## src/rtl/serial_subtractor_ctrl_if.sv

```systemverilog
// Request/result bundle between a requester and the bit-serial subtraction controller.
// The requester drives the operands and start; the controller returns busy/done/diff/bout.
interface serial_subtractor_ctrl_if #(
  parameter int WIDTH = 8
);
  logic             start;
  logic [WIDTH-1:0] a;
  logic [WIDTH-1:0] b;
  logic             bin;
  logic             busy;
  logic             done;
  logic [WIDTH-1:0] diff;
  logic             bout;

  modport master (
    output start, a, b, bin,
    input  busy, done, diff, bout
  );

  modport slave (
    input  start, a, b, bin,
    output busy, done, diff, bout
  );
endinterface

```

## src/rtl/serial_subtractor_ctrl.sv

```systemverilog
// Bit-serial WIDTH-bit subtractor: one full-subtractor cell stepped LSB-first,
// one bit per clock, with a one-cycle done pulse when diff/bout are valid.
//
// state | meaning
// IDLE  | waiting for start; operands captured on the accepting edge
// SHIFT | one operand bit per cycle through the cell, LSB first
// DONE  | diff/bout valid, done pulses for this single cycle
module serial_subtractor_ctrl #(
  parameter int WIDTH = 8
) (
  input logic               clk,
  input logic               rst_n,
  serial_subtractor_ctrl_if.slave sub
);

  localparam int CW = $clog2(WIDTH) + 1;

  localparam logic [1:0] IDLE  = 2'd0;
  localparam logic [1:0] SHIFT = 2'd1;
  localparam logic [1:0] DONE  = 2'd2;

  logic [1:0]       state;
  logic [WIDTH-1:0] a_sh;
  logic [WIDTH-1:0] b_sh;
  logic             brw;
  logic [CW-1:0]    cnt;
  logic [WIDTH-1:0] diff_q;
  logic             bout_q;
  logic             busy_q;
  logic             done_q;

  logic             d;
  logic             bo;
  logic             last;
  logic [WIDTH-1:0] diff_shift;

  // Full-subtractor cell
  assign d    = a_sh[0] ^ b_sh[0] ^ brw;
  assign bo   = (~a_sh[0] & b_sh[0]) | (~(a_sh[0] ^ b_sh[0]) & brw);
  assign last = (cnt == CW'(WIDTH - 1));

  // A one-bit result has nothing to shift down, so it is just the cell output.
  generate
    if (WIDTH == 1) begin : g_w1
      assign diff_shift = d;
    end else begin : g_wn
      assign diff_shift = {d, diff_q[WIDTH-1:1]};
    end
  endgenerate

  always_ff @(posedge clk or negedge rst_n) begin
    if (!rst_n) begin
      state  <= IDLE;
      a_sh   <= '0;
      b_sh   <= '0;
      brw    <= 1'b0;
      cnt    <= '0;
      diff_q <= '0;
      bout_q <= 1'b0;
      busy_q <= 1'b0;
      done_q <= 1'b0;
    end else begin
      case (state)
        IDLE: begin
          done_q <= 1'b0;
          if (sub.start) begin
            a_sh   <= sub.a;
            b_sh   <= sub.b;
            brw    <= sub.bin;
            cnt    <= '0;
            busy_q <= 1'b1;
            state  <= SHIFT;
          end
        end
        SHIFT: begin
          diff_q <= diff_shift;
          a_sh   <= a_sh >> 1;
          b_sh   <= b_sh >> 1;
          brw    <= bo;
          cnt    <= cnt + CW'(1);
          if (last) begin
            bout_q <= bo;
            done_q <= 1'b1;
            state  <= DONE;
          end
        end
        DONE: begin
          done_q <= 1'b0;
          busy_q <= 1'b0;
          state  <= IDLE;
        end
        default: begin
          done_q <= 1'b0;
          busy_q <= 1'b0;
          state  <= IDLE;
        end
      endcase
    end
  end

  assign sub.busy = busy_q;
  assign sub.done = done_q;
  assign sub.diff = diff_q;
  assign sub.bout = bout_q;

endmodule

```

## src/flat_wrapper.sv

```systemverilog
// flat-port wrapper written by rule: the top's interface ports become plain ports
module serial_subtractor_ctrl_flat 
#(
  parameter int WIDTH = 8
)
  (clk, rst_n, sub_start, sub_a, sub_b, sub_bin, sub_busy, sub_done, sub_diff, sub_bout);
  serial_subtractor_ctrl_if #(.WIDTH(WIDTH)) sub_i ();
  input logic clk;
  input logic rst_n;
  input wire logic [$bits(sub_i.start)-1:0] sub_start;
  input wire logic [$bits(sub_i.a)-1:0] sub_a;
  input wire logic [$bits(sub_i.b)-1:0] sub_b;
  input wire logic [$bits(sub_i.bin)-1:0] sub_bin;
  output wire logic [$bits(sub_i.busy)-1:0] sub_busy;
  output wire logic [$bits(sub_i.done)-1:0] sub_done;
  output wire logic [$bits(sub_i.diff)-1:0] sub_diff;
  output wire logic [$bits(sub_i.bout)-1:0] sub_bout;
  assign sub_i.start = sub_start;
  assign sub_i.a = sub_a;
  assign sub_i.b = sub_b;
  assign sub_i.bin = sub_bin;
  assign sub_busy = sub_i.busy;
  assign sub_done = sub_i.done;
  assign sub_diff = sub_i.diff;
  assign sub_bout = sub_i.bout;
  serial_subtractor_ctrl #(.WIDTH(WIDTH)) u_core (.clk(clk), .rst_n(rst_n), .sub(sub_i));
endmodule
```

## config.mk

```make
export PLATFORM = ihp-sg13g2
export DESIGN_NAME = serial_subtractor_ctrl_flat
export DESIGN_NICKNAME = d
export VERILOG_FILES = /design/src/rtl/serial_subtractor_ctrl_if.sv /design/src/rtl/serial_subtractor_ctrl.sv /design/src/flat_wrapper.sv
export SDC_FILE = /design/constraint.sdc
export NUM_CORES = 1
export LEC_CHECK = 0
export BUFFER_PORTS_ARGS = -buffer_cell sg13g2_buf_2
export CAP_MARGIN = 20
export CORE_UTILIZATION = 60
export CTS_BUF_LIST = sg13g2_buf_4 sg13g2_buf_8
export DETAILED_ROUTE_END_ITERATION = 8
export PLACE_DENSITY = 0.91
export SYNTH_ARGS = -nofsm -noshare
export SYNTH_HDL_FRONTEND = slang
export SYNTH_SLANG_ARGS = --single-unit
```

## constraint.sdc

```tcl
create_clock -name clk -period 2.62 [get_ports clk]
set_clock_uncertainty 0.05 [all_clocks]
set_input_delay 0.524 -clock clk [delete_from_list [all_inputs] [get_ports clk]]
set_output_delay 0.524 -clock clk [all_outputs]
set_load 0.1 [all_outputs]
```

# Yosys cells after proc, flatten, opt, wreduce, memory -nomap -nowiden

Index checks and enable logic that the tools add are counted.

Logic and storage cells: 43
Flip-flop bits (word level): 34

Eq/ne operators: 4
Reduce and logical (&&, ||, !) cells: 6
Bitwise operators: 8
Add/subtract/negate cells: 1
Multiplexer cells: 15

Operators with widths:

| kind                  | count |
|---|---|
| $pmux W8 S2           | 2 |
| $mux W8               | 2 |
| $pmux W4 S2           | 1 |
| $reduce_and A2 Y1     | 4 |
| $add A4 B1 Y4 const B | 1 |
| $eq A4 B3 Y1 const B  | 1 |
| $mux W1               | 4 |
| $mux W2               | 2 |
| $mux W4               | 1 |
| $pmux W1 S2           | 2 |
| $pmux W2 S2           | 1 |
| $not A1 Y1            | 3 |
| $and A1 B1 Y1         | 2 |
| $eq A2 B1 Y1 const B  | 1 |
| $logic_not A2 Y1      | 1 |
| $ne A2 B1 Y1 const B  | 1 |
| $ne A2 B2 Y1 const B  | 1 |
| $reduce_bool A2 Y1    | 1 |
| $xor A1 B1 Y1         | 2 |
| $or A1 B1 Y1          | 1 |

# Logic depth before layout (Yosys ltp)

Gate-level depths: netlist of run 1.

Word-level depth: 5
Depth in mapped cells: 5

# Least setup slack after synthesis of run 1

Ideal clock, no wire load.

Path kind: input-to-reg
From: in sub_start
To: reg u_core.b_sh[0]
Path slack: 1.433 ns
Stages on the path: 5
Arrival time: 1.014 ns
Path buffers: 2
Required time: 2.448 ns
Path through: nor2_2 -> or2_1 -> buf_8 -> buf_8 -> mux2_1

Cells in the longest elaborated chain, start to end: 2

RTL lines:

| element                            | line                         | RTL |
|---|---|---|
| start, declared                    | flat_wrapper.sv:10           | `input wire logic [$bits(sub_i.start)-1:0] sub_start;` |
| $ne A2 B2 Y1 (no source line)      | n/a                          |  |
| $reduce_and A2 Y1 (no source line) | n/a                          |  |
| end signal, assigned               | serial_subtractor_ctrl.sv:68 | `b_sh <= sub.b;` |
| end signal, assigned               | serial_subtractor_ctrl.sv:78 | `b_sh <= b_sh >> 1;` |
| end, declared                      | serial_subtractor_ctrl.sv:24 | `logic [WIDTH-1:0] b_sh;` |

Every way passes these cells.
A chain may end at the register's enable or synchronous reset.

# Worst setup path in the final report of run 1

From: reg u_core.state[1]
To: reg u_core.a_sh[1]

Cells in the longest elaborated chain, start to end: 3
Elaborated cells on any way between the ends: 6
Those cells by class: eq/ne: 2; mux: 1; reduce/logical: 3

RTL lines:

| element                                                                    | line                         | RTL |
|---|---|---|
| start, declared                                                            | serial_subtractor_ctrl.sv:22 | `logic [1:0] state;` |
| start signal, assigned                                                     | serial_subtractor_ctrl.sv:53 | `state <= IDLE;` |
| start signal, assigned                                                     | serial_subtractor_ctrl.sv:72 | `state <= SHIFT;` |
| start signal, assigned                                                     | serial_subtractor_ctrl.sv:84 | `state <= DONE;` |
| $eq A2 B1 Y1 / $logic_not A2 Y1 (equally long branches)                    | serial_subtractor_ctrl.sv:63 | `case (state)` |
| $reduce_bool A2 Y1 (no source line) / $ne A2 B2 Y1 (equally long branches) | n/a                          |  |
| $reduce_and A2 Y1 (no source line)                                         | n/a                          |  |
| end signal, assigned                                                       | serial_subtractor_ctrl.sv:67 | `a_sh <= sub.a;` |
| end signal, assigned                                                       | serial_subtractor_ctrl.sv:77 | `a_sh <= a_sh >> 1;` |
| end, declared                                                              | serial_subtractor_ctrl.sv:23 | `logic [WIDTH-1:0] a_sh;` |

Several ways; a longest one is shown, not always the timed one.

==> results of run 1 <==
==> per-layer routing <==
layer	vias to the layer above	track usage (%)	wire length (um)
Metal5	-	0	0
Metal4	0	0	55
Metal3	14	9.42	1920
Metal2	464	16.4	2420
Metal1	557	-	-
==> Yosys cell counts, drive strengths merged <==
cell	number	area share, %
a21o	2	0.87
a21oi	3	0.93
a221oi	1	0.50
a22oi	1	0.37
buf	6	4.8
dfrbpq	34	57
inv	5	0.93
mux2	39	24
nand2	5	1.2
nand2b	2	0.80
nand3	3	0.93
nand3b	1	0.43
nor2	5	1.4
nor2b	2	0.62
nor3	2	0.87
o21ai	9	2.8
or2	2	0.62
xnor2	1	0.50
xor2	1	0.50
==> worst paths after layout <==
check | from | endpoint | cells past startpoint
worst max-delay path | u_core.state[1] | u_core.a_sh[1] | 5
min in group asynchronous | rst_n | u_core.b_sh[7] | 1
worst max register to register | u_core.state[1] | u_core.a_sh[1] | 5
max in group asynchronous | rst_n | u_core.sub.diff[1] | 3
worst min-delay path | u_core.sub.busy | u_core.sub.busy | 2
worst min register to register | u_core.sub.busy | u_core.sub.busy | 2
==> placed cells by master (no fill, tap or decap) <==
master,instances
o21ai_1,9
a22oi_1,1
buf_2,30
inv_1,11
nor3_2,1
nand2b_1,1
nand3_1,3
nor2b_1,2
or2_1,2
buf_1,10
buf_4,9
a21o_1,2
nor3_1,1
dfrbpq_1,34
mux2_1,39
nand2b_2,1
xor2_1,1
a21oi_1,3
a221oi_1,1
nor2_2,1
nand2_1,5
xnor2_1,1
nor2_1,4
nand3b_1,1
==> cell type report <==
class / instances / area (um2) / area share (%)
flip-flops and latches: 34 / 1670 / 50.5
multi-input cells: 79 / 1100 / 33.3
repair buffers: 40 / 345 / 10.5
clock buffers: 9 / 131 / 3.96
clock inverters: 6 / 32.7 / 0.990
inverters: 5 / 27.2 / 0.825
==> through the flow <==
stage | power [W] | hold WS [ns] | instances | setup WS (ns)
global route | 0.00247 | 0.278 | 173 | 1.19
detailed placement | 0.00210 | 0.227 | 158 | 1.19
global placement | 0.00207 | 0.220 | 158 | 1.23
floorplan | 0.00201 | 0.217 | 124 | 1.43
finish | 0.00234 | 0.242 | 173 | 1.28
CTS | 0.00236 | 0.239 | 173 | 1.27
==> power by group through the flow <==
| stage | clock [W] | combinational [W] | sequential (W) |
|---|---|---|---|
| after floorplan | 0 | 0.000592 | 0.00141 |
| after global placement | 0 | 0.000911 | 0.00115 |
| after detailed placement | 0 | 0.000933 | 0.00117 |
| after CTS | 0.000262 | 0.000936 | 0.00116 |
| after global routing | 0.000287 | 0.000995 | 0.00118 |
| final | 0.000254 | 0.000932 | 0.00116 |
==> state kept, by name (all words and copies together) (netlist names) <==
signal and flops:
u_core.a_sh 8, u_core.b_sh 8, u_core.brw 1, u_core.cnt 4
u_core.state 2, u_core.sub.bout 1, u_core.sub.busy 1, u_core.sub.diff 8
u_core.sub.done 1
==> critical path: stages, from the launching register on <==
cell and delay (ns):
dfrbpq_1 0.24, nand2b_2 0.14, buf_1 0.22, buf_1 0.25
mux2_1 0.21, mux2_1 0.12
==> cell families (layout without fill, tap and decap cells) <==
logic type / count (synthesis) / after routing / share of synthesized area (%)
multiplexers: 39 / 39 / 24.1
flip-flops: 34 / 34 / 56.8
AND/OR/NAND/NOR: 22 / 22 / 6.87
AO/OA/AOI/OAI: 16 / 16 / 5.45
buffers and inverters: 11 / 60 / 5.70
XOR/XNOR: 2 / 2 / 0.991
==> impl_metrics.yaml, run 1 <==
run_status:
  status: "finished, final reports clean"
sta:
  period_share_pct: 51.1
  worstMarginPinSlew_ns: 0.221
  slew_viol_final: 0
  drv_fanout: 0
  period_minus_slack_ns: 1.34
  rsz0062_at_grt: "no"
  finalSetupTns_ns: 0
  hold_viol: 0
  fmax_mhz: 746
  setup_viol: 0
  slew_headroom_pct: 91.2
min_path:
  hold_path.class: "flip-flop to flip-flop"
worst_setup_path:
  cp.required_ns: 2.67
  worstSetupPathType: "flip-flop to flip-flop"
  start_kind: "flip-flop"
  critPathCaptureType: "flip-flop"
  reg2reg_slack_ns: 1.28
  worst-path-max-fanout: 8
  worstPathArrival_ns: 1.39
pwr:
  power.switching_w: 0.000753
  pwr-share-clk_pct: 10.9
  leakagePower_nw: 111
  max-vdd-ir-drop_mv: 2.52
  internal-power_w: 0.00159
  p_comb_share_pct: 39.8
  powerDensity_nw_per_um2: 710
  swShare_pct: 32.2
  sequentialPowerShare_pct: 49.4
clock_tree:
  cts_buffers: 9
  holdBufCountCts: 0
  htree_num_levels: 3
  path_clk_slew_ns: 0.04
  cts_resized: 0
  postCtsSetupBuffers: 0
  cts_tree: "built"
  clockRootBuffer: "buf_4"
  ctsLongestPathBuffers: 2
  clk_latency_ns: 0.21
  cts_sinks: 34
yosys:
  synth.yosys.seq_area_share_pct: 56.8
  synth.distinct_cells: 25
  syn_nets: 144
  ys_ff_latch: 34
  synth_warnings: 1
  synthCells: 124
  postSynthAreaPerCell_um2: 23.6
  synth_area_um2: 2930
die:
  dieArea_um2: 11000
  die_w_um: 105
  core_region_area_um2: 4740
  initial_utilization_pct: 61.9
  fp-row-count: 18
  io_pins: 31
  die_h_um: 105
  nWellTaps: 0
layout:
  drive_above_1_share_pct: 24.3
  postLayoutCellArea_um2: 3300
  final_util_pct: 69.7
  n_antenna_cell: 0
  areaGrowthSynthToFinish_pct: 12.6
  finish.net_count: 189
  fillerInstances: 215
global_routing:
  grt_pass1_vias: 1154
  grt_pass1_wl_um: 7290
  grt-ovfl-total: 0
  track_usage_pct: 6.22
  antenna_found_initial: 0
  grt_max_degree: 9
place:
  placed_area_um2: 3140
  dp_hpwl_um: 3370
  portBuffers: 30
  place_congestion: 0.515
drt:
  ant_nets: 0
  drcViolationCount: 0
  vias: 1035
  drt_iter0_drc: 82
  wire_per_inst_um: 25.4
  wirelength_um: 4400
  first_pass_iters: 4
  via_per_inst: 5.98
flow_run:
  maxCapViolCount: 0
No activity file was read; power rests on OpenSTA's default activity.
==> run 2: changes to the inputs <==
--- a/config.mk
+++ b/config.mk
@@ -5,12 +5,13 @@
 export SDC_FILE = /design/constraint.sdc
 export NUM_CORES = 1
 export LEC_CHECK = 0
+export ABC_AREA = 1
 export BUFFER_PORTS_ARGS = -buffer_cell sg13g2_buf_2
 export CAP_MARGIN = 20
-export CORE_UTILIZATION = 60
+export CORE_UTILIZATION = 51
 export CTS_BUF_LIST = sg13g2_buf_4 sg13g2_buf_8
 export DETAILED_ROUTE_END_ITERATION = 8
-export PLACE_DENSITY = 0.91
+export PLACE_DENSITY = 0.83
 export SYNTH_ARGS = -nofsm -noshare
 export SYNTH_HDL_FRONTEND = slang
 export SYNTH_SLANG_ARGS = --single-unit
==> constraint.sdc (replaced) <==
create_clock -name clk -period 1.19 [get_ports clk]
set_clock_uncertainty 0.05 [all_clocks]
set_input_delay 0.238 -clock clk [delete_from_list [all_inputs] [get_ports clk]]
set_output_delay 0.238 -clock clk [all_outputs]
set_load 0.1 [all_outputs]
==> impl_metrics.yaml, run 2 <==
run_status:
  status: "finished, final reports clean"
drt:
  wire_per_inst_um: 20.4
  wirelength_um: 4680
  wl_metal3_um: 2170
  drt_iter0_drc: 86
  wl_metal2_um: 2440
  ant_nets: 0
  vias: 1286
  wl_metal4_um: 66
  drcViolationCount: 0
  first_pass_iters: 4
  top_layer: "Metal4"
  via_per_inst: 5.59
sta:
  period_minus_slack_ns: 1.05
  rsz0062_at_grt: "no"
  whs_ns: 0.134
  period_share_pct: 88.1
  drv_fanout: 0
  setup_viol: 0
  slew_viol_final: 0
  layout_setup_ws_ns: 0.142
  slew_headroom_pct: 90.9
  hold_viol: 0
  finalSetupTns_ns: 0
  fmax_mhz: 954
  worstMarginPinSlew_ns: 0.229
clock_tree:
  clockRootBuffer: "buf_4"
  clk_latency_ns: 0.22
  ctsLongestPathBuffers: 2
  cts_sinks: 34
  postCtsSetupBuffers: 0
  cts_buffers: 9
  cts_tree: "built"
  holdBufCountCts: 0
  htree_num_levels: 3
  cts_resized: 0
  path_clk_slew_ns: 0.04
layout:
  stdcell_count: 230
  n_antenna_cell: 0
  areaGrowthSynthToFinish_pct: 14.6
  layout_commonest_cell: "nand2_1"
  finish.net_count: 246
  final_util_pct: 62.1
  drive_above_1_share_pct: 23.0
  layout_common_cells: "40 x nand2_1, 34 x dfrbpq_1, 33 x buf_2, 28 x a21oi_1, 23 x nor2_1"
pwr:
  max-vdd-ir-drop_mv: 9.86
  leakagePower_nw: 144
  powerDensity_nw_per_um2: 1490
yosys:
  synth.distinct_cells: 21
  ys_top_cells_by_count: "40 x nand2_1, 34 x dfrbpq_1, 28 x a21oi_1"
  synthFlopType: "dfrbpq_1"
  synth_area_um2: 2910
  synth_top_cell_area_share_pct: 57.2
  syn_nets: 194
  synth.yosys.seq_area_share_pct: 57.2
  ys_ff_latch: 34
  synth.most_common_cell: "nand2_1"
  synth_warnings: 1
  synthCells: 174
  postSynthAreaPerCell_um2: 16.7
  synthTopCellsByArea: "dfrbpq_1 57%, nand2_1 10%, a21oi_1 8.7%"
  yosysTopAreaCell: "dfrbpq_1"
worst_setup_path:
  start_kind: "flip-flop"
  cp.required_ns: 1.22
  worstSetupPathType: "flip-flop to flip-flop"
  worst-path-max-fanout: 8
  worstPathArrival_ns: 1.08
  critPathCaptureType: "flip-flop"
die:
  core_region_area_um2: 5380
  io_pins: 31
  nWellTaps: 0
  fp-row-count: 19
  dieArea_um2: 12200
  initial_utilization_pct: 54.2
  die_w_um: 111
  die_h_um: 111
global_routing:
  antenna_found_initial: 0
  track_usage_pct: 5.68
  grt_pass1_vias: 1303
  grt_max_degree: 9
  grt-ovfl-total: 0
  grt_pass1_wl_um: 7620
place:
  dpl_worst_slack_ns: 0.135
  portBuffers: 30
  placedCellCount: 215
  place_congestion: 0.486
  dp_hpwl_um: 3630
min_path:
  hold_path.class: "primary input to flip-flop"
flow_run:
  maxCapViolCount: 0
[run 2: worst paths after layout]
kind / start / end / slack, ns / cells after the start
worst max register to register: u_core.state[0] / u_core.sub.diff[6] / 0.14 / 6
worst min-delay path: sub_a[7] / u_core.a_sh[7] / 0.13 / 3
min in group asynchronous: rst_n / u_core.a_sh[7] / 0.20 / 1
worst max-delay path: u_core.state[0] / u_core.sub.diff[6] / 0.14 / 6
max in group asynchronous: rst_n / u_core.a_sh[0] / 0.58 / 2
worst min register to register: u_core.a_sh[7] / u_core.a_sh[7] / 0.25 / 2
[run 2: cells by family (layout without fill, tap and decap cells)]
family / after synthesis / count (layout) / share of synthesized area, %
flops: 34 / 34 / 57.2
simple gates: 72 / 72 / 18.6
mux: 1 / 1 / 0.623
buf+inv: 25 / 81 / 9.40
compound gates: 42 / 42 / 14.2
[run 2: metal layers]
layer / vias up / track usage [%]
Metal2: 572 / 14.2
Metal3: 19 / 9.10
Metal4: 0 / 0.0394
Metal5: - / 0
Metal1: 695 / -
[run 2: power breakdown]
part           internal (W)  switching, W
sequential          0.00232      0.000185
clock              0.000292      0.000276
combinational      0.000545       0.00136
[run 2: critical path: stages (launching register included)]
cell	delay [ns]
dfrbpq_1	0.21
inv_4	0.04
nor2_2	0.14
buf_1	0.17
buf_1	0.18
nand2_1	0.08
o21ai_1	0.05
[run 2: per-stage QoR]
step	cell area [um2]	power, W
after floorplan	2910	0.00414
after global placement	3180	0.00437
after detailed placement	3180	0.00444
after CTS	3340	0.00500
after global routing	3340	0.00525
final	3340	0.00498
[run 2: area by class of cell]
type                    instances  area, um2
clock buffers                   9        131
clock inverters                 6       32.7
fillers                       291       2040
inverters                      17        112
multi-input cells             115        974
flip-flops and latches         34       1670
repair buffers                 49        423
